File: src/rtl/quad_input_filter.sv
// Quadrature pin conditioner: per-pin synchroniser + stability filter, then step/dir/err decode.
// Define QIF_ERR_CNT_EN to build the saturating illegal-transition counter (err_cnt/err_clr).
module quad_input_filter #(
  parameter int SYNC_STAGES = 2,
  parameter int FILT_W      = 4,
  parameter int FILT_LEN    = 8
) (
  input  logic       clk,
  input  logic       reset,
  input  logic       A_in,
  input  logic       B_in,
  input  logic       err_clr,
  output logic       A,
  output logic       B,
  output logic       step,
  output logic       dir,
  output logic       err,
  output logic       armed,
  output logic [7:0] err_cnt
);

  localparam int WARM_W = $clog2(SYNC_STAGES + 1);
  localparam logic [FILT_W-1:0] CNT_LIM  = FILT_W'(FILT_LEN - 1);
  localparam logic [WARM_W-1:0] WARM_MAX = WARM_W'(SYNC_STAGES);

  logic [SYNC_STAGES-1:0] sync_a_q, sync_a_d, sync_b_q, sync_b_d;
  logic [FILT_W-1:0]      cnt_a_q, cnt_a_d, cnt_b_q, cnt_b_d;
  logic [WARM_W-1:0]      warm_q, warm_d;
  logic a_q, a_d, b_q, b_d, pa_q, pa_d, pb_q, pb_d;
  logic step_q, step_d, dir_q, dir_d, err_q, err_d, armed_q, armed_d;
  logic s_a, s_b, ch_a, ch_b, warm_done;
  logic [7:0] err_cnt_q, err_cnt_d;

  assign s_a       = sync_a_q[SYNC_STAGES-1];
  assign s_b       = sync_b_q[SYNC_STAGES-1];
  assign ch_a      = a_q ^ pa_q;
  assign ch_b      = b_q ^ pb_q;
  assign warm_done = (warm_q == WARM_MAX);

  always_comb begin
    sync_a_d = {sync_a_q[SYNC_STAGES-2:0], A_in};
    sync_b_d = {sync_b_q[SYNC_STAGES-2:0], B_in};
    a_d      = a_q;
    b_d      = b_q;
    cnt_a_d  = cnt_a_q;
    cnt_b_d  = cnt_b_q;
    if (s_a == a_q) begin
      cnt_a_d = '0;
    end else if (cnt_a_q == CNT_LIM) begin
      a_d     = s_a;
      cnt_a_d = '0;
    end else begin
      cnt_a_d = cnt_a_q + FILT_W'(1);
    end
    if (s_b == b_q) begin
      cnt_b_d = '0;
    end else if (cnt_b_q == CNT_LIM) begin
      b_d     = s_b;
      cnt_b_d = '0;
    end else begin
      cnt_b_d = cnt_b_q + FILT_W'(1);
    end
  end

  // The compare only means something once real pin samples have reached the last sync
  // stage; arming earlier would let reset zeros "match" and expose a power-up double edge.
  always_comb begin
    pa_d    = a_q;
    pb_d    = b_q;
    warm_d  = warm_done ? warm_q : warm_q + WARM_W'(1);
    armed_d = armed_q | (warm_done & (s_a == a_q) & (s_b == b_q));
    step_d  = armed_q & (ch_a ^ ch_b);
    err_d   = armed_q & ch_a & ch_b;
    // Forward order 00->10->11->01 reduces to new A differing from old B.
    dir_d   = step_d ? (a_q ^ pb_q) : dir_q;
  end

`ifdef QIF_ERR_CNT_EN
  always_comb begin
    err_cnt_d = err_cnt_q;
    if (err_clr) begin
      err_cnt_d = 8'd0;
    end else if (err_q && (err_cnt_q != 8'd255)) begin
      err_cnt_d = err_cnt_q + 8'd1;
    end else begin
      err_cnt_d = err_cnt_q;
    end
  end
  assign err_cnt = err_cnt_q;
`else
  logic unused_err_clr;
  assign unused_err_clr = err_clr;
  assign err_cnt_d      = 8'd0;
  assign err_cnt        = 8'd0;
`endif

  always_ff @(posedge clk or posedge reset) begin
    if (reset) begin
      sync_a_q  <= '0;
      sync_b_q  <= '0;
      cnt_a_q   <= '0;
      cnt_b_q   <= '0;
      warm_q    <= '0;
      a_q       <= 1'b0;
      b_q       <= 1'b0;
      pa_q      <= 1'b0;
      pb_q      <= 1'b0;
      step_q    <= 1'b0;
      dir_q     <= 1'b0;
      err_q     <= 1'b0;
      armed_q   <= 1'b0;
      err_cnt_q <= 8'd0;
    end else begin
      sync_a_q  <= sync_a_d;
      sync_b_q  <= sync_b_d;
      cnt_a_q   <= cnt_a_d;
      cnt_b_q   <= cnt_b_d;
      warm_q    <= warm_d;
      a_q       <= a_d;
      b_q       <= b_d;
      pa_q      <= pa_d;
      pb_q      <= pb_d;
      step_q    <= step_d;
      dir_q     <= dir_d;
      err_q     <= err_d;
      armed_q   <= armed_d;
      err_cnt_q <= err_cnt_d;
    end
  end

  assign A     = a_q;
  assign B     = b_q;
  assign step  = step_q;
  assign dir   = dir_q;
  assign err   = err_q;
  assign armed = armed_q;

endmodule
File: config.mk
export PLATFORM = ihp-sg13g2
export DESIGN_NAME = quad_input_filter
export DESIGN_NICKNAME = d
export VERILOG_FILES = /design/src/rtl/quad_input_filter.sv
export SDC_FILE = /design/constraint.sdc
export NUM_CORES = 1
export LEC_CHECK = 0
export BUFFER_PORTS_ARGS = -buffer_cell sg13g2_buf_2
export CAP_MARGIN = 20
export CORE_AREA = 18 18 81 84
export DETAILED_ROUTE_END_ITERATION = 8
export DIE_AREA = 0 0 99 102
export PLACE_DENSITY = 0.74
export SLEW_MARGIN = 10
export SYNTH_ARGS = -nofsm -noshare
export SYNTH_HDL_FRONTEND = slang
export SYNTH_SLANG_ARGS = --single-unit
File: constraint.sdc
create_clock -name clk -period 1.04 [get_ports clk]
set_clock_uncertainty 0.2 [all_clocks]
set_input_delay 0.052 -clock clk [delete_from_list [all_inputs] [get_ports clk]]
set_output_delay 0.052 -clock clk [all_outputs]
set_load 0.02 [all_outputs]
==> summary.md, run 1 <==
• **number of input and output port buffers inserted** 9
• **synthesis-stage register bit count** 22
• **critical path required time** 0.92 ns
• **post-placement setup slack** 0.0251 ns
• **sequential area share after synthesis** 69.7%
• **H-tree levels** 2
• **Worst Setup End Kind** register
• **Initial Util** 38.6%
• **beginning of the worst register-to-register path** A
• **final std cell area, no fill** 1800 sq um
• **synthesized area** 1550 sq um
• **Post-Place Cell Area** 1680 sq um
• **I/O pin total** 19
• **insertion delay of the later-clocked pin in the worst-skew pair** 0.19 ns
• **CTS clk-pin slew, worst paths** 0.06 ns
• **detailed placer's ending HPWL** 1.43 mm
• **remaining antenna violation count** 0
• **core area** 4010 sq um
• **Avg Vias per Cell** 4.76
• **transition at the pin with the smallest max-transition slack** 0.152 ns
• **largest voltage drop on the vdd net** 4.23 mV
• **Max Fanout on Critical Path** 2
• **Critical Path AT** 0.89 ns
• **largest stage delay on the critical path** 0.20 ns
• **Detail Route Metal3 WL** 969 um
• **Metal4 WL post-DR** 13 um
• **Leak** 148 nW
• **overflow left after global routing** 0
• **path type of the worst min-delay path** reg2reg
• **launching element type of the critical path** register
• **pin count of the biggest net entering global routing** 9
• **Total Routing Usage GR** 3.06%
• **Worst Path Buf+Inv** 0
• **total die area** 10100 sq um
• **cell family with the largest share of critical-path delay** XOR/XNOR gates
• **average cell area after synthesis** 22.4 sq um
• **power density relative to cell area** 1260 nW/um^2
• **buffer levels on the longest clock path** 2
• **outcome** finished clean
• **maximum clock frequency** 0.984 GHz
• **via count of the first global-routing pass** 512
• **weighted congestion at the end of routability-driven global placement** 0.494
• **Final Net Count** 101
• **P&R area growth vs syn** 16.4%
• **Max transition margin** 93.9%
• **Pre-antenna DRT Iters** 3
• **final antenna diode count** 0
• **critical path class** reg2reg
• **DRC violations left** 0
• **core utilization of the finished layout** 44.9%
• **area share of the largest cell type after synthesis** 69.7%
• **max-fanout violation count** 0
• **pins over their slew limit** 0
• **# Taps** 0
• **end of the worst register-to-register path** dir
• **list of cells traversed by the critical path** xor2_1 > xnor2_1 > and2_2 > mux2_1
• **first-pass GRT wire length** 3.17 mm
• **worst hold path cell count** 0
• **sink of the worst hold path** sync_a_q[1]
• **Cell variety after synth** 16
• **Worst Reg2Reg Path Length in Cells** 4
• **layout filler cell count** 229
• **critical-path cell with the highest stage delay** dfrbpq_2
• **share of the clock period used by the worst path after layout** 97.7%
• **dominant cells by area after synthesis** dfrbpq_1 (70%), xnor2_1 (5.6%), nor2_1 (5.2%)
• **shortest clock period the worst path allows after layout** 1.02 ns
• **fraction of layout instances using a drive strength above 1** 21.9%
• **post-detailed-routing wire length** 1.85 mm
• **routed wirelength normalized by instance count** 19.2 um
• **slack of the worst reg-to-reg path** 0.02 ns
• **length of routed wiring on Metal2** 862 um
• **Die W** 99 um
• **antenna violations before repair** 0
• **RSZ-0062 raised after global routing** true
• **final setup slack of the worst path** 0.0235 ns
• **max-cap violations** 0
• **Synth area leader** dfrbpq_1
• **clock root buffer** buf_2
• **CTS Buf Count** 5
• **clock tree from TritonCTS** done
• **overall die height** 102 um
• **final hold violation count** 0
• **drt first-iter violations** 17
• **FP Rows** 17
• **Synth Warn #** 1
• **clock net sink count** 22
• **Setup-failing EPs final** 0
• **vias after detailed routing** 457
• **hold path start** sync_a_q[0]
• **total power of the final layout** 2.26 mW
• **Fin Hold WS** 0.000483 ns
• **Post-Synthesis Cells** 69
==> report_power, final <==
part	switching [mW]	internal, mW
logic	0.238	0.280
registers	0.0751	1.41
clock network	0.160	0.101
==> worst max-delay path by stage <==
stage          slack, ns  start  endpoint  cells past startpoint
2_1_floorplan      -0.01      A       dir                      4
3_3_place_gp        0.04   pb_q       dir                      4
3_5_place_dp        0.03   pb_q       dir                      4
4_1_cts             0.01   pb_q       dir                      4
5_1_grt            -0.02      A       dir                      4
6_report            0.02      A       dir                      4
==> cell usage after synthesis <==
cell	number
and2_1	1
and2_2	1
buf_1	8
dfrbpq_1	22
inv_1	2
mux2_1	2
mux2_2	1
nand2_1	4
nand2b_1	1
nand3_1	2
nand4_1	1
nor2_1	11
nor2b_1	1
tielo	1
xnor2_1	6
xor2_1	5
==> cell usage in the layout (no fill, tap or decap) <==
cell type / n
nand3_1: 2
nand2b_1: 1
tielo: 8
xnor2_1: 6
and2_1: 1
nand4_1: 1
nor2_1: 11
dlygate4sd3_1: 3
mux2_2: 1
nand2_1: 4
nor2b_1: 1
buf_1: 7
dfrbpq_2: 3
xor2_1: 5
buf_2: 16
and2_2: 1
inv_1: 4
mux2_1: 2
dfrbpq_1: 19
==> routing by layer <==
layer,global-route usage [%],share of wire [%]
Metal4,0,0.70
Metal3,5.50,52
Metal5,0,0
Metal2,6.82,47
==> registers in the layout (all words and copies together) (netlist names) <==
name	cells
err	1
dir	1
sync_a_q	2
sync_b_q	2
warm_q	2
A	1
B	1
step	1
cnt_a_q	4
pb_q	1
cnt_b_q	4
pa_q	1
armed	1
==> cell type report <==
| class | instances | area [sq um] | area share (%) |
|---|---|---|---|
| Clock buffer | 5 | 45.4 | 2.52 |
| Clock inverter | 2 | 10.9 | 0.605 |
| Inverter | 2 | 10.9 | 0.605 |
| Multi-Input combinational cell | 36 | 392 | 21.8 |
| Sequential cell | 22 | 1080 | 60.2 |
| Tie cell | 8 | 58.1 | 3.23 |
| Timing Repair Buffer | 21 | 200 | 11.1 |
==> timing repair <==
action                     in CTS  in global routing
hold buffers                    3                  0
setup buffers                   0                  2
resized for setup               0                  1
hold endpoints to repair        6                  0
setup endpoints to repair       0                  2
==> per-stage QoR <==
step	TNS, ns	instances
2_1_floorplan	-0.0114	76
5_1_grt	-0.0308	96
6_report	0	96
3_3_place_gp	0	84
3_5_place_dp	0	84
4_1_cts	0	94
==> cells by family after synthesis <==
family                    synth area share (%)
muxes                                     3.64
xor gates and xnor gates                  10.3
DFF                                       69.7
and+or+nand+nor                           11.4
buffers and inverters                     4.46
other                                    0.469
(Power assumes the default switching activity.)
==> run 2, diff against run 1 <==
--- a/config.mk
+++ b/config.mk
@@ -10,7 +10,7 @@
 export CORE_AREA = 18 18 81 84
 export DETAILED_ROUTE_END_ITERATION = 8
 export DIE_AREA = 0 0 99 102
-export PLACE_DENSITY = 0.74
+export PLACE_DENSITY = 0.71
 export SLEW_MARGIN = 10
 export SYNTH_ARGS = -nofsm -noshare
 export SYNTH_HDL_FRONTEND = slang
==> constraint.sdc (replaced) <==
create_clock -name clk -period 1.2 [get_ports clk]
set_clock_uncertainty 0.2 [all_clocks]
set_input_delay 0.06 -clock clk [delete_from_list [all_inputs] [get_ports clk]]
set_output_delay 0.06 -clock clk [all_outputs]
set_load 0.02 [all_outputs]
==> summary.md, run 2 (same netlist as run 1, synthesis figures left out) <==
• **outcome** finished clean
• **critical path class** reg2reg
• **Critical Path AT** 0.94 ns, +0.05 ns
• **Fin Hold WS** 0.000519 ns, +0.0000355 ns
• **most common cell after layout, fill and taps aside** dfrbpq_1
• **via count of the first global-routing pass** 524, +2.3%
• **critical-path cell with the highest stage delay** dfrbpq_1
• **shortest clock period the worst path allows after layout** 1.06 ns, +0.0428 ns
• **Die W** 99 um, unchanged
• **clock root buffer** buf_2
• **fraction of layout instances using a drive strength above 1** 19.8%, -2.1 points
• **transition at the pin with the smallest max-transition slack** 0.219 ns, +0.0669 ns
• **CTS clk-pin slew, worst paths** 0.06 ns, about the same
• **fraction of power spent switching nets** 21.5%, +0.58 points
• **worst hold path cell count** 0, unchanged
• **Final Net Count** 96, -5.0%
• **# Taps** 0, unchanged
• **Setup-failing EPs final** 0, unchanged
• **Pre-antenna DRT Iters** 4, +1
• **largest stage delay on the critical path** 0.20 ns, about the same
• **DRC violations left** 0, unchanged
• **Worst Reg2Reg Path Length in Cells** 4, unchanged
• **Total Routing Usage GR** 3.09%, +0.031 points
• **P&R area growth vs syn** 13.1%
• **number of input and output port buffers inserted** 9, unchanged
• **overall die height** 102 um, unchanged
• **switching power total** 0.416 mW, -12%
• **final hold violation count** 0, unchanged
• **Initial Util** 38.6%, unchanged
• **Leak** 148 nW, +0.34%
• **core area** 4010 sq um, unchanged
• **Post-CTS Resized** 0, unchanged
• **pin count of the biggest net entering global routing** 9, unchanged
• **CTS Buf Count** 5, unchanged
• **Avg Vias per Cell** 5.11, +7.3%
• **RSZ-0062 raised after global routing** false
• **buffer levels on the longest clock path** 2, unchanged
• **insertion delay of the later-clocked pin in the worst-skew pair** 0.19 ns, about the same
• **list of cells traversed by the critical path** xor2_1 > xnor2_1 > and2_2 > mux2_1
• **overflow left after global routing** 0, unchanged
• **sum of negative setup slack** 0 ns, unchanged
• **first-pass GRT wire length** 3.26 mm, +2.9%
• **most used cells in the layout excluding fill and tap cells** dfrbpq_1 (22), buf_2 (16), nor2_1 (11)
• **Max transition margin** 91.3%, -2.7 points
• **registers with the highest flip-flop counts** cnt_a_q (4), cnt_b_q (4)
• **sequential cell fraction of total power** 65.9%, +0.4 points
• **I/O pin total** 19, unchanged
• **share of the clock period used by the worst path after layout** 88.3%, -9.5 points
• **Post-Place Cell Area** 1660 sq um, -1.1%
• **max-fanout violation count** 0, unchanged
• **max-cap violations** 0, unchanged
• **antenna violations before repair** 0, unchanged
• **weighted congestion at the end of routability-driven global placement** 0.508, +2.8%
• **detailed placer's ending HPWL** 1.40 mm, -1.7%
• **maximum clock frequency** 0.944 GHz, -4.0%
• **total die area** 10100 sq um, unchanged
• **power density relative to cell area** 1110 nW/um^2, -12%
• **vias after detailed routing** 465, +1.8%
• **Clock Power Share** 12.1%, +0.5 points
• **routed wirelength normalized by instance count** 20.1 um, +4.4%
• **launching element type of the critical path** register
• **Power Internal** 1.52 mW, -15%
• **number of buffers inserted by hold repair at cts** 2, -1
• **post-detailed-routing wire length** 1.83 mm, -1.1%
• **FP Rows** 17, unchanged
• **final antenna diode count** 0, unchanged
• **remaining antenna violation count** 0, unchanged
• **H-tree levels** 2, unchanged
• **Worst Setup End Kind** register
• **clock tree from TritonCTS** done
• **proportion of power drawn by combinational gates** 22.0%, -0.9 points
• **final std cell area, no fill** 1750 sq um, -2.8%
• **Max Fanout on Critical Path** 2, unchanged
• **drt first-iter violations** 10, -7
• **path type of the worst min-delay path** reg2reg
• **largest voltage drop on the vdd net** 4.89 mV, +16%
• **Post-CTS Setup Repair Bufs** 0, unchanged
• **clock net sink count** 22, unchanged
• **critical path required time** 1.08 ns, +0.16 ns
• **pins over their slew limit** 0, unchanged
==> run 2: metal layers <==
| layer | vias up | routed length, um | global-route usage, % |
|---|---|---|---|
| Metal2 | 200 | 921 | 7.71 |
| Metal4 | 0 | 3 | 0 |
| Metal5 | - | 0 | 0 |
| Metal1 | 263 | - | - |
| Metal3 | 2 | 900 | 4.91 |
==> run 2: cell type report <==
| type | instances | area [sq um] |
|---|---|---|
| timing repair buffer | 16 | 154 |
| clock buffer | 5 | 45.4 |
| sequential | 22 | 1080 |
| tie | 8 | 58.1 |
| inverter | 2 | 10.9 |
| fill | 238 | 2260 |
| multi-input combinational | 36 | 392 |
| clock inverter | 2 | 10.9 |
==> run 2: worst paths after layout <==
path | startpoint | endpoint | slack (ns)
worst max register to register | A | dir | 0.14
worst max-delay path | A | dir | 0.14
worst min-delay path | sync_b_q[0] | sync_b_q[1] | 0.0005
min in group asynchronous | reset | cnt_a_q[3] | 0.03
worst min register to register | sync_b_q[0] | sync_b_q[1] | 0.0005
max in group asynchronous | reset | A | 0.57
==> run 2: worst max-delay path, delay by kind of cell (launching register included) <==
family           cells  cell delay, ns
XOR/XNOR             2            0.27
flip-flops           1            0.20
multiplexers         1            0.16
AND/OR/NAND/NOR      1            0.13
==> run 2: power groups by stage <==
stage	clock network [mW]	logic, mW	registers (mW)
2_1_floorplan	0	0.274	1.33
6_report	0.234	0.427	1.28
3_5_place_dp	0	0.422	1.30
3_3_place_gp	0	0.410	1.29
4_1_cts	0.240	0.433	1.28
5_1_grt	0.274	0.481	1.29
==> run 2: stage by stage <==
step / instances / setup WS (ns) / power [mW] / util, %
after global routing: 91 / 0.0550 / 2.05 / 43.6
after detailed placement: 82 / 0.160 / 1.72 / 41.4
final: 91 / 0.141 / 1.94 / 43.6
after CTS: 91 / 0.133 / 1.95 / 43.6
after floorplan: 76 / 0.0653 / 1.60 / -
after global placement: 82 / 0.165 / 1.70 / 41.4
==> run 3, diff against run 2 <==
--- a/config.mk
+++ b/config.mk
@@ -10,7 +10,7 @@
 export CORE_AREA = 18 18 81 84
 export DETAILED_ROUTE_END_ITERATION = 8
 export DIE_AREA = 0 0 99 102
-export PLACE_DENSITY = 0.71
+export PLACE_DENSITY = 0.74
 export SLEW_MARGIN = 10
 export SYNTH_ARGS = -nofsm -noshare
 export SYNTH_HDL_FRONTEND = slang
==> constraint.sdc (replaced) <==
create_clock -name clk -period 0.9 [get_ports clk]
set_clock_uncertainty 0.2 [all_clocks]
set_input_delay 0.045 -clock clk [delete_from_list [all_inputs] [get_ports clk]]
set_output_delay 0.045 -clock clk [all_outputs]
set_load 0.02 [all_outputs]
==> summary.md, run 3 (same netlist as run 1, synthesis figures left out) <==
• **outcome** complete, but fails checks
• **violations in the final reports** negative setup slack
• **Detail Route Metal3 WL** 983 um, +9.2%
• **number of input and output port buffers inserted** 9, unchanged
• **critical path required time** 0.78 ns, -0.30 ns
• **final setup slack of the worst path** -0.131 ns, -0.272 ns
• **P&R area growth vs syn** 26.3%
• **via count of the first global-routing pass** 555, +5.9%
• **H-tree levels** 2, unchanged
• **Worst Reg2Reg Path Length in Cells** 4, unchanged
• **clock root buffer** buf_2
• **post-detailed-routing wire length** 2.13 mm, +17%
• **beginning of the worst register-to-register path** A
• **total die area** 10100 sq um, unchanged
• **Metal4 WL post-DR** 0 um, -100%
• **power density relative to cell area** 1470 nW/um^2, +33%
• **Die W** 99 um, unchanged
• **end of the worst register-to-register path** dir
• **final std cell area, no fill** 1950 sq um, +12%
• **Avg Vias per Cell** 4.54, -11%
• **max-fanout violation count** 0, unchanged
• **clock net sink count** 22, unchanged
• **share of the clock period used by the worst path after layout** 115%, +26 points
• **length of routed wiring on Metal2** 1.14 mm, +24%
• **Max Fanout on Critical Path** 2, unchanged
• **most used cells in the layout excluding fill and tap cells** dfrbpq_1 (17), buf_2 (17), buf_1 (12)
• **post-placement setup slack** -0.105 ns, -0.265 ns
• **total power of the final layout** 2.87 mW, +48%
• **slack of the worst reg-to-reg path** -0.13 ns, -0.27 ns
• **first-pass GRT wire length** 3.46 mm, +6.2%
• **Critical Path AT** 0.91 ns, -0.03 ns
• **final hold violation count** 0, unchanged
• **largest voltage drop on the vdd net** 7.51 mV, +53%
• **insertion delay of the later-clocked pin in the worst-skew pair** 0.20 ns, about the same
• **shortest clock period the worst path allows after layout** 1.03 ns, -0.0282 ns
• **remaining antenna violation count** 0, unchanged
• **maximum clock frequency** 0.970 GHz, +2.7%
• **Post-Place Cell Area** 1730 sq um, +4.2%
• **registers with the highest flip-flop counts** cnt_a_q (4), cnt_b_q (4)
• **RSZ-0062 raised after global routing** true
• **critical path class** reg2reg
• **Max transition margin** 95.1%, +3.9 points
• **Pre-antenna DRT Iters** 4, unchanged
• **pins over their slew limit** 0, unchanged
• **Setup-failing EPs final** 13, +13
• **weighted congestion at the end of routability-driven global placement** 0.494, -2.7%
• **fraction of layout instances using a drive strength above 1** 31.1%, +11 points
• **Final Net Count** 110, +15%
• **path type of the worst min-delay path** in2async
• **routed wirelength normalized by instance count** 20.1 um, about the same
• **drt first-iter violations** 15, +5
• **final antenna diode count** 0, unchanged
• **detailed placer's ending HPWL** 1.47 mm, +4.8%
• **pin count of the biggest net entering global routing** 9, unchanged
• **Fin Hold WS** 0.00273 ns, +0.00221 ns
• **sum of negative setup slack** -0.593 ns, -0.593 ns
• **antenna violations before repair** 0, unchanged
• **DRC violations left** 0, unchanged
• **core area** 4010 sq um, unchanged
• **FP Rows** 17, unchanged
• **# Taps** 0, unchanged
• **launching element type of the critical path** register
• **transition at the pin with the smallest max-transition slack** 0.122 ns, -0.0970 ns
• **overflow left after global routing** 0, unchanged
• **CTS clk-pin slew, worst paths** 0.07 ns, about the same
• **vias after detailed routing** 481, +3.4%
• **clock tree from TritonCTS** done
• **CTS Buf Count** 5, unchanged
• **overall die height** 102 um, unchanged
• **Worst Setup End Kind** register
• **Leak** 142 nW, -4.6%
• **max-cap violations** 0, unchanged
• **layout filler cell count** 222, -6.7%
• **buffer levels on the longest clock path** 2, unchanged
• **Total Routing Usage GR** 3.31%, +0.22 points
• **Initial Util** 38.6%, unchanged
• **I/O pin total** 19, unchanged
-- run 3: changes by cell type in the layout (fill, tap and decap cells not counted), moves of 3 or more --
cell | before | now
buf_1 | 3 | 12
dfrbpq_2 | 0 | 5
nor2_2 | 0 | 5
dfrbpq_1 | 22 | 17
buf_8 | 0 | 3
nor2_1 | 11 | 6
-- run 3: metal layers --
| metal | part of all wire [%] | GRT usage [%] | vias to the layer above |
|---|---|---|---|
| Metal1 | - | - | 290 |
| Metal2 | 54 | 7.48 | 191 |
| Metal3 | 46 | 5.87 | 0 |
| Metal4 | 0 | 0 | 0 |
| Metal5 | 0 | 0 | - |
-- run 3: critical path, stage by stage (launching register included) --
cell and delay, ns:
dfrbpq_2 0.20, xor2_1 0.13, xnor2_1 0.11, and2_2 0.12
mux2_1 0.15
-- run 3: worst max-delay path by stage --
stage,cells past startpoint,slack [ns],from,to
finish,4,-0.13,A,dir
global route,4,-0.19,A,dir
CTS,4,-0.12,B,dir
detailed placement,4,-0.11,A,dir
global placement,4,-0.09,A,dir
floorplan,4,-0.15,A,dir
-- run 3: layout make-up --
class	count	area (sq um)	share of cell area [%]
clock buffers	6	52.6	2.70
repair buffers	30	323	16.5
flip-flops and latches	22	1090	55.7
clock inverters	2	10.9	0.558
inverters	2	10.9	0.558
multi-input cells	36	410	21.0
tie cells	8	58.1	2.97
-- run 3: what timing repair did --
action / in CTS / in global routing
pin swaps: 2 / 9
endpoints found under the hold margin: 6 / 0
hold buffers: 3 / 0
endpoints found under the setup margin: 12 / 16
gates resized for setup: 2 / 16
setup buffers: 2 / 5
-- run 3: metrics by stage --
stage	util (%)	cells
after floorplan	-	76
after detailed placement	43.1	91
final	48.7	106
after CTS	46.4	104
after global routing	48.7	106
after global placement	43.1	91
-- run 3: power by group --
| part | internal, mW | total (mW) | switching, mW |
|---|---|---|---|
| registers | 1.63 | 1.69 | 0.0621 |
| clock network | 0.130 | 0.339 | 0.209 |
| logic | 0.487 | 0.846 | 0.359 |
| total | 2.24 | 2.87 | 0.630 |
